`config.mk`:
```
export PLATFORM = asap7
export DESIGN_NAME = spi_cmd_sequencer
export DESIGN_NICKNAME = d
export VERILOG_FILES = /design/src/rtl/spi_cmd_sequencer.sv
export SDC_FILE = /design/constraint.sdc
export NUM_CORES = 1
export LEC_CHECK = 0
export BUFFER_PORTS_ARGS = -buffer_cell BUFx2_ASAP7_75t_R
export CAP_MARGIN = 20
export CORE_MARGIN = 2
export CORE_UTILIZATION = 60
export CORNER = TC
export CTS_CLUSTER_DIAMETER = 5
export DETAILED_ROUTE_END_ITERATION = 8
export GPL_ROUTABILITY_DRIVEN = 0
export PLACE_DENSITY = 0.84
export SYNTH_ARGS = -nofsm -noshare
export SYNTH_HDL_FRONTEND = slang
export SYNTH_SLANG_ARGS = --single-unit
```
`constraint.sdc`:
```
# times in ps, capacitances in fF
create_clock -name BOARD_CLOCK -period 960 [get_ports BOARD_CLOCK]
set_input_delay 288 -clock BOARD_CLOCK [delete_from_list [all_inputs] [get_ports BOARD_CLOCK]]
set_output_delay 288 -clock BOARD_CLOCK [all_outputs]
set_load 1 [all_outputs]
```
`src/rtl/spi_cmd_sequencer.sv`:
```
// rtl/spi_cmd_sequencer.sv - command FIFO and one-at-a-time transaction sequencer for the board SPI master
module spi_cmd_sequencer #(
  parameter int CMD_DEPTH      = 4,
  parameter int START_CYCLES   = 4,
  parameter int GAP_CYCLES     = 8,
  parameter int TIMEOUT_CYCLES = 4096
) (
  input  logic        BOARD_CLOCK,
  input  logic        RST,
  input  logic        CMD_VALID_I,
  output logic        CMD_READY_O,
  input  logic [1:0]  CMD_SEL_I,
  input  logic [31:0] CMD_DATA_I,
  output logic        RSP_VALID_O,
  input  logic        RSP_READY_I,
  output logic [31:0] RSP_DATA_O,
  output logic [1:0]  RSP_SEL_O,
  output logic        RSP_ERR_O,
  output logic        RSP_TIMEOUT_O,
  output logic [31:0] SPI_TX_O,
  output logic [1:0]  SPI_SEL_O,
  output logic        SPI_STAR_O,
  input  logic [31:0] SPI_RX_I,
  input  logic        SPI_DONE_I,
  output logic        BUSY_O
);

  localparam int AW = $clog2(CMD_DEPTH);
  localparam logic [AW:0] CNT_FULL   = (AW+1)'(CMD_DEPTH);
  localparam logic [3:0]  START_LAST = 4'(START_CYCLES - 1);
  localparam logic [15:0] TMO_LAST   = 16'(TIMEOUT_CYCLES - 1);
  localparam logic [7:0]  GAP_LAST   = (GAP_CYCLES == 0) ? 8'd0 : 8'(GAP_CYCLES - 1);

  typedef enum logic [2:0] {IDLE, START, WAIT, CAPTURE, GAP} state_t;

  state_t        state_q, state_d;
  logic [1:0]    rst_sync_q;
  logic          rst_int_n;
  logic [33:0]   mem [CMD_DEPTH];
  logic [AW-1:0] wr_ptr, rd_ptr;
  logic [AW:0]   count;
  logic          push, pop, arm_q, arm_d, done_q, done_evt;
  logic [1:0]    head_sel;
  logic [31:0]   head_data;
  logic [3:0]    start_cnt;
  logic [15:0]   tmo_cnt;
  logic [7:0]    gap_cnt;
  logic          tx_load, star_d, rsp_load, rsp_err_d, rsp_tmo_d;
  logic [31:0]   rsp_data_d;
  logic [1:0]    rsp_sel_d;

  // Reset asserts asynchronously but is released on a clock edge
  always_ff @(posedge BOARD_CLOCK or negedge RST) begin
    if (!RST) rst_sync_q <= 2'b00;
    else      rst_sync_q <= {rst_sync_q[0], 1'b1};
  end
  assign rst_int_n = rst_sync_q[1];

  assign CMD_READY_O = (count != CNT_FULL);
  assign push        = CMD_VALID_I & CMD_READY_O;
  assign head_sel    = mem[rd_ptr][33:32];
  assign head_data   = mem[rd_ptr][31:0];
  assign done_evt    = SPI_DONE_I & ~done_q;
  assign BUSY_O      = (state_q != IDLE) || (count != '0);

  always_ff @(posedge BOARD_CLOCK) begin
    if (push) mem[wr_ptr] <= {CMD_SEL_I, CMD_DATA_I};
  end

  always_ff @(posedge BOARD_CLOCK or negedge rst_int_n) begin
    if (!rst_int_n) begin
      wr_ptr <= '0;
      rd_ptr <= '0;
      count  <= '0;
      done_q <= 1'b0;
    end else begin
      done_q <= SPI_DONE_I;
      if (push) wr_ptr <= wr_ptr + 1'b1;
      if (pop)  rd_ptr <= rd_ptr + 1'b1;
      case ({push, pop})
        2'b10:   count <= count + 1'b1;
        2'b01:   count <= count - 1'b1;
        default: count <= count;
      endcase
    end
  end

  always_ff @(posedge BOARD_CLOCK or negedge rst_int_n) begin
    if (!rst_int_n) begin
      state_q <= IDLE;
      arm_q   <= 1'b0;
    end else begin
      state_q <= state_d;
      arm_q   <= arm_d;
    end
  end

  // IDLE spends one cycle arming on a non-empty FIFO, then pops and launches
  always_comb begin
    state_d    = state_q;
    arm_d      = 1'b0;
    pop        = 1'b0;
    tx_load    = 1'b0;
    star_d     = SPI_STAR_O;
    rsp_load   = 1'b0;
    rsp_data_d = '0;
    rsp_sel_d  = SPI_SEL_O;
    rsp_err_d  = 1'b0;
    rsp_tmo_d  = 1'b0;
    case (state_q)
      IDLE: begin
        if (arm_q) begin
          pop = 1'b1;
          if (head_sel == 2'd3) begin
            rsp_load  = 1'b1;
            rsp_sel_d = head_sel;
            rsp_err_d = 1'b1;
            state_d   = GAP;
          end else begin
            tx_load = 1'b1;
            star_d  = 1'b1;
            state_d = START;
          end
        end else begin
          arm_d = (count != '0) && !RSP_VALID_O;
        end
      end
      START: begin
        if (done_evt) begin
          star_d  = 1'b0;
          state_d = CAPTURE;
        end else if (start_cnt == START_LAST) begin
          star_d  = 1'b0;
          state_d = WAIT;
        end
      end
      WAIT: begin
        if (done_evt) begin
          state_d = CAPTURE;
        end else if (tmo_cnt == TMO_LAST) begin
          rsp_load   = 1'b1;
          rsp_data_d = 32'hFFFF_FFFF;
          rsp_tmo_d  = 1'b1;
          state_d    = GAP;
        end
      end
      CAPTURE: begin
        rsp_load   = 1'b1;
        rsp_data_d = SPI_RX_I;
        state_d    = GAP;
      end
      GAP: begin
        if (gap_cnt == GAP_LAST) state_d = IDLE;
      end
      default: state_d = IDLE;
    endcase
  end

  always_ff @(posedge BOARD_CLOCK or negedge rst_int_n) begin
    if (!rst_int_n) begin
      SPI_TX_O      <= '0;
      SPI_SEL_O     <= '0;
      SPI_STAR_O    <= 1'b0;
      start_cnt     <= '0;
      tmo_cnt       <= '0;
      gap_cnt       <= '0;
      RSP_VALID_O   <= 1'b0;
      RSP_DATA_O    <= '0;
      RSP_SEL_O     <= '0;
      RSP_ERR_O     <= 1'b0;
      RSP_TIMEOUT_O <= 1'b0;
    end else begin
      SPI_STAR_O <= star_d;
      if (tx_load) begin
        SPI_TX_O  <= head_data;
        SPI_SEL_O <= head_sel;
        start_cnt <= '0;
        tmo_cnt   <= '0;
      end else begin
        if (state_q == START) start_cnt <= start_cnt + 1'b1;
        if (state_q == START || state_q == WAIT) tmo_cnt <= tmo_cnt + 1'b1;
      end
      gap_cnt <= (state_q == GAP) ? gap_cnt + 1'b1 : 8'd0;
      if (rsp_load) begin
        RSP_VALID_O   <= 1'b1;
        RSP_DATA_O    <= rsp_data_d;
        RSP_SEL_O     <= rsp_sel_d;
        RSP_ERR_O     <= rsp_err_d;
        RSP_TIMEOUT_O <= rsp_tmo_d;
      end else if (RSP_VALID_O && RSP_READY_I) begin
        RSP_VALID_O <= 1'b0;
      end
    end
  end

endmodule

```
== Word level (Yosys, flattened, before mapping) ==
Memory sizes are Yosys's and may differ from the RTL's.
Index checks and enable logic that the tools add are counted.

* Latch bits: 0
* Memory bits (read-only): 0
* Memory bits (writable): 136
* Bits in registers: 114
* Input bits: 71
* Memories kept: 1

* Reductions and logical operators: 15
* $mul: 0
* Bitwise gates (word level): 3
* Muxes and demuxes: 43
* Shift operators: 0
* Div/mod/pow operators: 0
* $lt $le $gt $ge: 0
* Equal/unequal tests: 16
* Add/sub/neg operators: 7

{| class="wikitable"
|+ Memories
! memory !! depth !! bits a word !! read ports !! clocked after memory_dff !! wr ports !! RTL line !! RTL
|-
| mem || 4 || 34 || 1 || 0 || 1 || 39 || <nowiki>logic [33:0] mem [CMD_DEPTH];</nowiki>
|}

{| class="wikitable"
|+ Operators with widths
! kind !! number
|-
| $mux 32 || 2
|-
| $pmux 32 s2 || 1
|-
| $mux 16 || 2
|-
| $mux 1 || 21
|-
| $mux 3 || 7
|-
| $add 16x1->16 const B || 1
|-
| $eq 16x12->1 const B || 1
|-
| $pmux 3 s5 || 1
|-
| $reduce_bool 2->1 || 5
|-
| $ne 3x3->1 const B || 3
|-
| $add 8x1->8 const B || 1
|-
| $eq 8x3->1 const B || 1
|-
| $mux 4 || 2
|-
| $mux 8 || 1
|-
| $reduce_and 4->1 || 2
|-
| $eq 3x2->1 const B || 2
|-
| $mux 2 || 3
|-
| $ne 2x2->1 const B || 3
|-
| $pmux 3 s2 || 1
|-
| $reduce_bool 3->1 || 2
|-
| $add 2x1->2 const B || 2
|-
| $add 4x1->4 const B || 1
|-
| $eq 2x2->1 const B || 2
|-
| $eq 4x2->1 const B || 1
|-
| 13 further kinds || 16
|}

== Logic depth before layout (Yosys ltp) ==
Gate-level depths: netlist of the first run.
An unclocked memory read counts as a cell.

* Depth in word-level cells: 6
* Gate-level depth with buffers: 8
* Depth with buffers taken out: 5

== Least setup slack after synthesis of the first run ==
Ideal clock, no wire load.

* Path type: input port to flip-flop
* From: in CMD_VALID_I
* To: mem mem[0][13]
* Setup slack: 480.1 ps
* Stages: 6
* Library setup time: 20.0 ps
* Data arrival time: 459.9 ps
* Cell sequence: OA21x2 AND3x1 BUFx2 BUFx2 BUFx2 AO21x1

* Word-level cells in the longest chain between the ends: 3

{| class="wikitable"
|+ RTL lines
! element !! RTL line !! RTL
|-
| from (decl) || 10 || <nowiki>input logic CMD_VALID_I,</nowiki>
|-
| $and 1x1->1 || 60 || <nowiki>assign push = CMD_VALID_I & CMD_READY_O;</nowiki>
|-
| $mux 1 || 67 || <nowiki>if (push) mem[wr_ptr] <= {CMD_SEL_I, CMD_DATA_I};</nowiki>
|-
| $mux 1 (not written as such) || 67 ||
|-
| to (decl) || 39 ||
|}

No other way between the ends.

== Worst setup path after layout of the first run ==
* From: reg rd_ptr[1]
* To: reg RSP_DATA_O[11]

* Word-level cells in the longest chain between the ends: 5

{| class="wikitable"
|+ RTL lines
! element !! RTL line !! RTL
|-
| from (decl) || 40 || <nowiki>logic [AW-1:0] wr_ptr, rd_ptr;</nowiki>
|-
| from (signal assigned) || 79 || <nowiki>if (pop) rd_ptr <= rd_ptr + 1'b1;</nowiki>
|-
| $mem_v2 4x34 || -- ||
|-
| $eq 2x2->1 || 114 || <nowiki>if (head_sel == 2'd3) begin</nowiki>
|-
| $mux 1 || 114 ||
|-
| $mux 1 || 112 || <nowiki>if (arm_q) begin</nowiki>
|-
| $pmux 1 s3 || 110 || <nowiki>case (state_q)</nowiki>
|-
| to (signal assigned) || 186 || <nowiki>RSP_DATA_O <= rsp_data_d;</nowiki>
|-
| to (decl) || 16 || <nowiki>output logic [31:0] RSP_DATA_O,</nowiki>
|}

No other way between the ends.
A chain may end at the register's enable or synchronous reset.

==> flow_metrics.tcl, run 1 <==
set metrics [dict create \
    worstRegToRegCells 7 \
    routed_wl_um 3141 \
    die_x_um 20.49 \
    cts.reportedPaths.clkPinSlew_ps 14 \
    ff2ff_setup_slack_ps 376 \
    synth_compound_area_share_pct 23.34 \
    startpoint_type "flip-flop" \
    grtUsagem2_pct 21.95 \
    setup_viol 0 \
    route.detailed.drc 0 \
    wl_m4_um 368 \
    max_freq_mhz 1711 \
    synthXorXnorAreaFrac_pct 1.573 \
    drt-m2-wl_um 1238 \
    yosysWarnings 1 \
    startpoint "rd_ptr[1]$_DFFE_PN0P_" \
    drt_pass1_iterations 4 \
    post-cts-setup-buffers 0 \
    p_int_mw 1.081 \
    drv_cap 0 \
    hp-class "reg -> reg" \
    worst_ep_arrival_time_ps 655 \
    dieArea_um2 419.7 \
    p_sw_share_pct 33.46 \
    htree_levels 2 \
    clockPowerShare_pct 18.5 \
    synth-simple-area-share_pct 17.27 \
    r2r-start "rd_ptr[1]$_DFFE_PN0P_" \
    seq_area_um2 82.87 \
    cts_tree "built" \
    postCtsHoldBufs 0 \
    final_hold_viol_count 0 \
    maxSlewViolCount 45 \
    p_switching_uw 543.8 \
    portBuffers 144 \
    ys_seq_area_share_pct 50.81 \
    p_seq_share_pct 39.0 \
    synth.avg_cell_area_um2 0.1415 \
    drive_above_1_share_pct 26.98 \
    chipHeight_um 20.49 \
    hpwl_um 2065 \
    cts_inserted_buffers 36 \
    cp.required_ps 1030 \
    num_vias 11005 \
    synth.distinct_cells 37 \
    final_nets 1450 \
    p_leak_nw 133.7 \
    postRouteAntennaNets 0 \
    grt_use_m4_pct 2.473 \
    cp-end-kind "flip-flop" \
    crit_path_max_fanout 102 \
    crit_path_end "RSP_DATA_O[11]$_DFFE_PN0P_" \
    min_period_ps 584.4 \
    status "finished, violations left" \
    layout_common_cells "204 x AO21x1, 156 x BUFx2, 142 x NOR2x1" \
    final_util_pct 70.25 \
    grt-ovfl-total 0 \
    synth-adder-area-share_pct 0 \
    combPwrFrac_pct 42.5 \
    drt_iter0_markers 342 \
    pin_count 145 \
    worstMarginPinSlew_ps 350.9 \
    core_um2 265.9 \
    cts_root_buf "BUFx4" \
    wl_m3_um 1408 \
    initial_core_util_pct 61.33 \
    numClockSinks 250 \
    final_common_cell "AO21x1" \
    viasPerCell 7.216 \
    grt_use_m3_pct 16.57 \
    reg2reg_to "RSP_DATA_O[11]$_DFFE_PN0P_" \
    cts.repair.resized 0 \
    grt-busiest-layer "M2" \
    tns_ps 0 \
    grt_pass1_vias 9856 \
    syn_inst 1153 \
    ys_ff_latch 250 \
    finalCritPeriodShare_pct 60.88 \
    fillers 1326 \
    grtUsageTotal_pct 8.798 \
    synth_comb_area_leader "compound AO/OA/AOI/OAI gates" \
    diodes 0 \
    whs_path_depth 1 \
    ir_drop_mv 4.782 \
    path_class "reg -> reg" \
    relSlewSlack_pct -9.664 \
    insertion_delay_ps 93 \
    grt_max_degree 103 \
    multi_input_area_um2 68.80 \
    grt_pass1_wl_um 4934 \
    fin_skew_ps 7.230 \
    rows 60 \
    rsz0062_at_grt "no" \
    syn_to_final_growth_pct 14.55 \
    wire_per_inst_um 2.060 \
    violations "slew limit" \
    powerDensity_nw_per_um2 8700 \
    syn-cell-area_um2 163.1 \
    cts_buffer_depth 3 \
]
-- area by class of cell --
type	count	share of cell area, %
clock buffer	61	5.050
clock inverter	3	0.1483
inverter	124	2.927
multi-input combinational	698	36.83
sequential	250	44.36
tap	120	1.873
tie	115	2.693
timing repair buffer	154	6.119
-- registers in the layout, indices dropped and copies added, names as in the netlist --
register,cells
RSP_DATA_O,32
RSP_ERR_O,1
RSP_SEL_O,2
RSP_TIMEOUT_O,1
RSP_VALID_O,1
SPI_SEL_O,2
SPI_STAR_O,1
SPI_TX_O,32
arm_q,1
count,3
done_q,1
gap_cnt,8
mem,136
rd_ptr,2
rst_sync_q,2
start_cnt,4
state_q,3
tmo_cnt,16
wr_ptr,2
-- metrics by stage --
step	total power, mW	setup WS, ps	std cells	area [µm²]	hold WS, ps
detailed placement	1.327	360.4	1461	177.1	48.14
global route	1.680	349.2	1525	186.8	49.45
CTS	1.626	359.7	1525	186.8	48.03
finish	1.625	375.6	1525	186.8	47.90
floorplan	1.225	480.1	1267	168.1	46.63
global placement	1.317	365.2	1461	177.1	47.32
-- worst max-delay path, cell delays in order (launching register included) --
cell and delay, ps:
DFFASRHQNx1 59, BUFx6f 33, INVx2 133, AO211x2 72, AO22x1 45, BUFx3 64
OA21x2 80, AO221x1 46
-- cell families (layout without fill, tap and decap cells) --
group           count (synthesis)  count (layout)
compound gates                367             367
xor+xnor                       16              16
other cells                     1             115
buf+inv                       204             342
simple gates                  315             315
flops                         250             250
-- how the worst min path moves through the flow --
| stage | from | endpoint |
|---|---|---|
| after CTS | rst_sync_q[0]$_DFF_PN0_ | rst_sync_q[1]$_DFF_PN0_ |
| after detailed placement | rst_sync_q[0]$_DFF_PN0_ | rst_sync_q[1]$_DFF_PN0_ |
| after floorplan | rst_sync_q[0]$_DFF_PN0_ | rst_sync_q[1]$_DFF_PN0_ |
| after global routing | rst_sync_q[0]$_DFF_PN0_ | rst_sync_q[1]$_DFF_PN0_ |
| after global placement | rst_sync_q[0]$_DFF_PN0_ | rst_sync_q[1]$_DFF_PN0_ |
| final | rst_sync_q[0]$_DFF_PN0_ | rst_sync_q[1]$_DFF_PN0_ |
-- per-layer routing --
layer  vias up  share of wire [%]
M7           -                  0
M6           0                  0
M5           0                4.0
M4         113                 12
M3         708                 45
M2        5998                 39
M1        4186                  -
-- cell usage after synthesis (all sizes together) --
| cell type | number | area, µm² |
|---|---|---|
| DFFASRHQN | 114 | 43.22 |
| AO221 | 32 | 4.666 |
| TIEHI | 1 | 0.04374 |
| OR3 | 16 | 1.400 |
| AND2 | 23 | 2.070 |
| AOI22 | 3 | 0.4374 |
| XNOR2 | 8 | 1.283 |
| OA22 | 1 | 0.1458 |
| OR4 | 6 | 0.6415 |
| AND4 | 5 | 0.5103 |
| NAND3 | 2 | 0.3208 |
| DFFHQN | 136 | 39.66 |
| AND3 | 25 | 2.187 |
| AO22 | 1 | 0.1312 |
| NAND2 | 52 | 4.549 |
| OA222 | 1 | 0.1750 |
| NOR3 | 1 | 0.1604 |
| OR2 | 38 | 3.324 |
| NOR2 | 142 | 12.42 |
| OAI22 | 1 | 0.1458 |
| AND5 | 1 | 0.1166 |
| OA211 | 38 | 4.432 |
| INV | 124 | 5.424 |
| BUF | 80 | 5.949 |
| AO32 | 3 | 0.3499 |
| AO21 | 204 | 17.85 |
| AOI21 | 2 | 0.2333 |
| AO211 | 4 | 0.9331 |
| AOI211 | 2 | 0.3499 |
| XOR2 | 8 | 1.283 |
| OA21 | 36 | 3.674 |
| OAI21 | 39 | 4.549 |
| OR5 | 4 | 0.4666 |
-- power by group through the flow --
stage                     registers (mW)  logic (mW)  clock network (mW)
final                              0.635       0.690               0.301
after floorplan                    0.629       0.596                   0
after global routing               0.643       0.725               0.312
after CTS                          0.635       0.689               0.302
after detailed placement           0.642       0.685                   0
after global placement             0.641       0.676                   0
No activity file was read; power rests on OpenSTA's default activity.
==> inputs of run 2 (changes only) <==
--- a/config.mk
+++ b/config.mk
@@ -8,12 +8,12 @@
 export BUFFER_PORTS_ARGS = -buffer_cell BUFx2_ASAP7_75t_R
 export CAP_MARGIN = 20
 export CORE_MARGIN = 2
-export CORE_UTILIZATION = 60
+export CORE_UTILIZATION = 53
 export CORNER = TC
 export CTS_CLUSTER_DIAMETER = 5
 export DETAILED_ROUTE_END_ITERATION = 8
 export GPL_ROUTABILITY_DRIVEN = 0
-export PLACE_DENSITY = 0.84
+export PLACE_DENSITY = 0.79
 export SYNTH_ARGS = -nofsm -noshare
 export SYNTH_HDL_FRONTEND = slang
 export SYNTH_SLANG_ARGS = --single-unit
==> constraint.sdc (replaced) <==
# times in ps, capacitances in fF
create_clock -name BOARD_CLOCK -period 510 [get_ports BOARD_CLOCK]
set_input_delay 153 -clock BOARD_CLOCK [delete_from_list [all_inputs] [get_ports BOARD_CLOCK]]
set_output_delay 153 -clock BOARD_CLOCK [all_outputs]
set_load 1 [all_outputs]
==> run 2 against run 1 <==
The run now ends clean. Combinational power increased by 88%. Count of clock-buffer cells in the layout is 4 lower. Sequential power increased by 89%. Non-clock buffer count is 11 higher. Critical path depth fell by 3. Worst setup slack got worse by 310 ps. Worst hold slack got worse by 3.3 ps. Register-to-register slack lost 290 ps. Core utilization decreased by 8.2 points. Largest power group unchanged.
==> flow_metrics.tcl, run 2 (same netlist as run 1, synthesis figures left out) <==
set metrics [dict create \
    numPlacedInstances 1480 \
    cts_inserted_buffers 34 \
    path_cells "AND3x1 > AND2x2 > INVx1 > BUFx2" \
    worstMarginPinSlew_ps 226.3 \
    wire_per_inst_um 2.084 \
    relSlewSlack_pct 29.27 \
    routed_wl_um 3214 \
    finalCritPeriodShare_pct 87.04 \
    maxSlewViolCount 0 \
    initial_core_util_pct 54.11 \
    fin_ws_ps 66.11 \
    place_ws_ps 88.99 \
    htree_levels 2 \
    p_leak_nw 134.0 \
    layout_top_registers "mem: 136 flops, RSP_DATA_O: 32 flops, SPI_TX_O: 32 flops" \
    drt_pass1_iterations 4 \
    route.detailed.drc 0 \
    ir_drop_mv 6.334 \
    fin_skew_ps 7.135 \
    worstRegToRegCells 6 \
    worst_ep_arrival_time_ps 291 \
    whs_path_depth 1 \
    critical-path-top-delay-family "flip-flops" \
    cts.reportedPaths.clkPinSlew_ps 15 \
    wl_m3_um 1448 \
    slowest_stage "DFFASRHQNx1" \
    hold_slack_ps 44.63 \
    cts_tree "built" \
    grtUsageTotal_pct 8.156 \
    final_common_cell "AO21x1" \
    wl_m4_um 416 \
    min_period_ps 443.9 \
    cp-end-kind "output pin" \
    cts_root_buf "BUFx4" \
    cts.repair.resized 0 \
    largest_reg_flops 136 \
    postCtsHoldBufs 0 \
    powerDensity_nw_per_um2 16090 \
    design_area_um2 187.1 \
    drv_cap 0 \
    largest-register "mem" \
    cpPeakStageDelay_ps 86 \
    crit_path_max_fanout 9 \
    max_freq_mhz 2253 \
    report.power.total_mw 3.011 \
    path_class "reg -> out" \
    multi_input_area_um2 68.80 \
    grt_pass1_wl_um 5004 \
    drt-m2-wl_um 1233 \
    cp_num_cells 4 \
    numClockSinks 250 \
    startpoint_type "flip-flop" \
    grt_max_degree 70 \
    grt-ovfl-total 0 \
    chipHeight_um 21.54 \
    tns_ps 0 \
    post-cts-setup-buffers 0 \
    final_hold_viol_count 0 \
    hp-start "rst_sync_q[0]$_DFF_PN0_" \
    viasPerCell 6.997 \
    grt_pass1_vias 9588 \
    hp-class "reg -> reg" \
    core_um2 301.4 \
    critPathBufInv 2 \
    status "complete, no violations" \
    num_vias 10790 \
    drive_above_1_share_pct 27.44 \
    cp.required_ps 357 \
    hpwl_um 2197 \
    rows 64 \
    setup_viol 0 \
    fillers 1554 \
    cts_buffer_depth 3 \
    r2r-start "rd_ptr[1]$_DFFE_PN0P_" \
    startpoint "state_q[0]$_DFFE_PN0P_" \
    placed_area_um2 178.4 \
    die_x_um 21.54 \
    syn_to_final_growth_pct 14.74 \
    pin_count 145 \
    drt_iter0_markers 282 \
    postRouteAntennaNets 0 \
    diodes 0 \
    final_util_pct 62.09 \
    layout_common_cells "204 x AO21x1, 157 x BUFx2, 142 x NOR2x1" \
    portBuffers 144 \
    final_nets 1459 \
    stdcell_count 1542 \
    dieArea_um2 464.0 \
    insertion_delay_ps 93 \
    seq_area_um2 82.87 \
    rsz0062_at_grt "no" \
]
## run 2: cell types whose count changed in the layout (fill, tap and decap cells not counted)
cell	delta
BUFx3	+9
INVx6	+1
BUFx2	+1
BUFx6f	+2
BUFx4f	-3
INVx3	+2
INVx5	-1
BUFx24	-2
## run 2: path summary, 6_finish.rpt
| check | endpoint | slack [ps] |
|---|---|---|
| max reg2reg | RSP_DATA_O[29]$_DFFE_PN0P_ | 81 |
| max | BUSY_O | 66 |
| min reg2reg | rst_sync_q[1]$_DFF_PN0_ | 45 |
| max in group asynchronous | RSP_DATA_O[22]$_DFFE_PN0P_ | 281 |
| min | rst_sync_q[1]$_DFF_PN0_ | 45 |
| min in group asynchronous | rst_sync_q[1]$_DFF_PN0_ | 49 |
## run 2: layout make-up
cell class / instances / area share, %
inverter: 124 / 2.922
clock inverter: 5 / 0.2337
multi-input combinational: 698 / 36.77
timing repair buffer: 165 / 6.685
sequential: 250 / 44.29
clock buffer: 57 / 4.425
tie: 115 / 2.688
tap: 128 / 1.995
## run 2: where the power goes
part	internal [mW]	total (mW)	leakage, nW	switching, mW
Clock	0.304	0.517	11.4	0.213
Sequential	1.01	1.20	50.5	0.182
Combinational	0.671	1.30	72.1	0.627
Total	1.99	3.01	134	1.02
## run 2: routing by layer
| layer | vias up | share of wire [%] | track usage, % |
|---|---|---|---|
| M7 | - | 0 | 0 |
| M6 | 0 | 0 | 0 |
| M5 | 2 | 3.5 | 1.992 |
| M4 | 111 | 13 | 3.172 |
| M3 | 678 | 45 | 15.22 |
| M2 | 5795 | 38 | 19.73 |
| M1 | 4204 | - | - |
==> inputs of run 3 (changes only) <==
==> constraint.sdc (replaced) <==
# times in ps, capacitances in fF
create_clock -name BOARD_CLOCK -period 510 [get_ports BOARD_CLOCK]
set_input_delay 76.5 -clock BOARD_CLOCK [delete_from_list [all_inputs] [get_ports BOARD_CLOCK]]
set_output_delay 76.5 -clock BOARD_CLOCK [all_outputs]
set_load 1 [all_outputs]
==> run 3 against run 2 <==
Die area did not move. Flip-flop and latch count stayed put. Core utilization about the same. Via count fell by 0.56%. Count of clock-buffer cells in the layout fell by 1. Wire length up 1.2%. Critical path depth increased by 1.
==> flow_metrics.tcl, run 3 (same netlist as run 1, synthesis figures left out) <==
set metrics [dict create \
    largest-register "mem" \
    fin_skew_ps 7.405 \
    diodes 0 \
    critical-path-top-delay-family "compound AO/OA/AOI/OAI gates" \
    relSlewSlack_pct 29.09 \
    drive_above_1_share_pct 27.54 \
    tns_ps 0 \
    grt_pass1_vias 9834 \
    cp.required_ps 579 \
    p_leak_nw 133.9 \
    viasPerCell 6.949 \
    grtUsageTotal_pct 8.313 \
    cts_inserted_buffers 35 \
    cts.reportedPaths.clkPinSlew_ps 15 \
    ff2ff_setup_slack_ps 98 \
    ir_drop_mv 4.188 \
    min_period_ps 411.8 \
    setup_viol 0 \
    rsz0062_at_grt "no" \
    crit_path_max_fanout 33 \
    layout_top_registers "mem: 136 flops, RSP_DATA_O: 32 flops, SPI_TX_O: 32 flops" \
    hp-class "in -> reg" \
    cts_tree "built" \
    core_um2 301.4 \
    htree_levels 2 \
    drt_iter0_markers 310 \
    fillers 1566 \
    portBuffers 144 \
    die_x_um 21.54 \
    largest_reg_flops 136 \
    initial_core_util_pct 54.11 \
    layout_common_cells "204 x AO21x1, 162 x BUFx2, 142 x NOR2x1" \
    route.detailed.drc 0 \
    r2r-start "rd_ptr[0]$_DFFE_PN0P_" \
    hold_slack_ps 9.169 \
    cp-end-kind "flip-flop" \
    crit_path_end "RSP_DATA_O[29]$_DFFE_PN0P_" \
    status "complete, no violations" \
    powerDensity_nw_per_um2 16050 \
    routed_wl_um 3254 \
    multi_input_area_um2 68.80 \
    final_common_cell "AO21x1" \
    max_freq_mhz 2428 \
    dieArea_um2 464.0 \
    startpoint_type "flip-flop" \
    drv_cap 0 \
    path_class "reg -> reg" \
    worstRegToRegCells 5 \
    cp_num_cells 5 \
    path_cells "INVx1 > AO211x2 > AO22x1 > OA21x2 > AO221x1" \
    final_hold_viol_count 0 \
    insertion_delay_ps 93 \
    cts_root_buf "BUFx4" \
    critPathBufInv 1 \
    cpPeakStageDelay_ps 85 \
    grt-ovfl-total 0 \
    grt_max_degree 71 \
    startpoint "rd_ptr[0]$_DFFE_PN0P_" \
    postRouteAntennaNets 0 \
    maxSlewViolCount 0 \
    finalCritPeriodShare_pct 80.74 \
    wire_per_inst_um 2.108 \
    drt_pass1_iterations 4 \
    grt_pass1_wl_um 5070 \
    chipHeight_um 21.54 \
    pin_count 145 \
    cts_buffer_depth 3 \
    syn_to_final_growth_pct 14.80 \
    numClockSinks 250 \
    reg2reg_to "RSP_DATA_O[29]$_DFFE_PN0P_" \
    worst_ep_arrival_time_ps 481 \
    seq_area_um2 82.87 \
    final_nets 1461 \
    slowest_stage "DFFASRHQNx1" \
    rows 64 \
    hpwl_um 2233 \
    num_vias 10730 \
    worstMarginPinSlew_ps 226.9 \
]
## run 3: worst min path at each step
stage	start	slack, ps	cells past startpoint	to
after floorplan	rst_sync_q[0]$_DFF_PN0_	47	1	rst_sync_q[1]$_DFF_PN0_
after global placement	rst_sync_q[0]$_DFF_PN0_	47	1	rst_sync_q[1]$_DFF_PN0_
after detailed placement	rst_sync_q[0]$_DFF_PN0_	48	1	rst_sync_q[1]$_DFF_PN0_
after CTS	RST	1	3	rst_sync_q[1]$_DFF_PN0_
after global routing	CMD_DATA_I[0]	2	2	mem[2][0]$_DFFE_PP_
final	CMD_DATA_I[23]	9	2	mem[0][23]$_DFFE_PP_
## run 3: layout make-up
| type | count | area share (%) |
|---|---|---|
| Sequential cell | 250 | 44.26 |
| Inverter | 124 | 2.920 |
| Multi-Input combinational cell | 698 | 36.75 |
| Tap cell | 128 | 1.993 |
| Timing Repair Buffer | 166 | 6.782 |
| Clock buffer | 56 | 4.283 |
| Tie cell | 115 | 2.687 |
| Clock inverter | 7 | 0.3271 |
## run 3: where the power goes
part	switching (mW)	leakage, nW	internal [mW]
Clock	0.215	11.1	0.295
Combinational	0.626	72.3	0.670
Sequential	0.184	50.5	1.01
## run 3: worst reg2reg max path, stage delays in order (launching register included)
cell and delay, ps:
DFFASRHQNx1 85, INVx1 52, AO211x2 41, AO22x1 73, OA21x2 83, AO221x1 55
## run 3: timing repair
item / in CTS / in global routing
setup buffers: 0 / 0
gates resized for setup: 0 / 0
hold buffers: 4 / 1
hold endpoints to repair: 4 / 2
setup endpoints to repair: 0 / 0
## run 3: per-layer routing
| layer | vias up | track usage (%) | routed length, µm |
|---|---|---|---|
| M6 | 0 | 0 | 0 |
| M2 | 5787 | 19.14 | 1238 |
| M5 | 0 | 1.949 | 112 |
| M3 | 631 | 16.36 | 1504 |
| M4 | 104 | 3.231 | 398 |
| M7 | - | 0 | 0 |
| M1 | 4208 | - | - |
## run 3: stage by stage
| step | cells | util, % | power (mW) | instance area [µm²] | setup slack (ps) |
|---|---|---|---|---|---|
| global route | 1544 | 62.12 | 3.119 | 187.2 | 78.02 |
| detailed placement | 1476 | 59.14 | 2.515 | 178.2 | 99.56 |
| floorplan | 1267 | - | 2.305 | 168.1 | 154.0 |
| CTS | 1543 | 62.10 | 3.019 | 187.2 | 99.39 |
| global placement | 1476 | 59.14 | 2.495 | 178.2 | 110.9 |
| finish | 1544 | 62.12 | 3.005 | 187.2 | 98.22 |
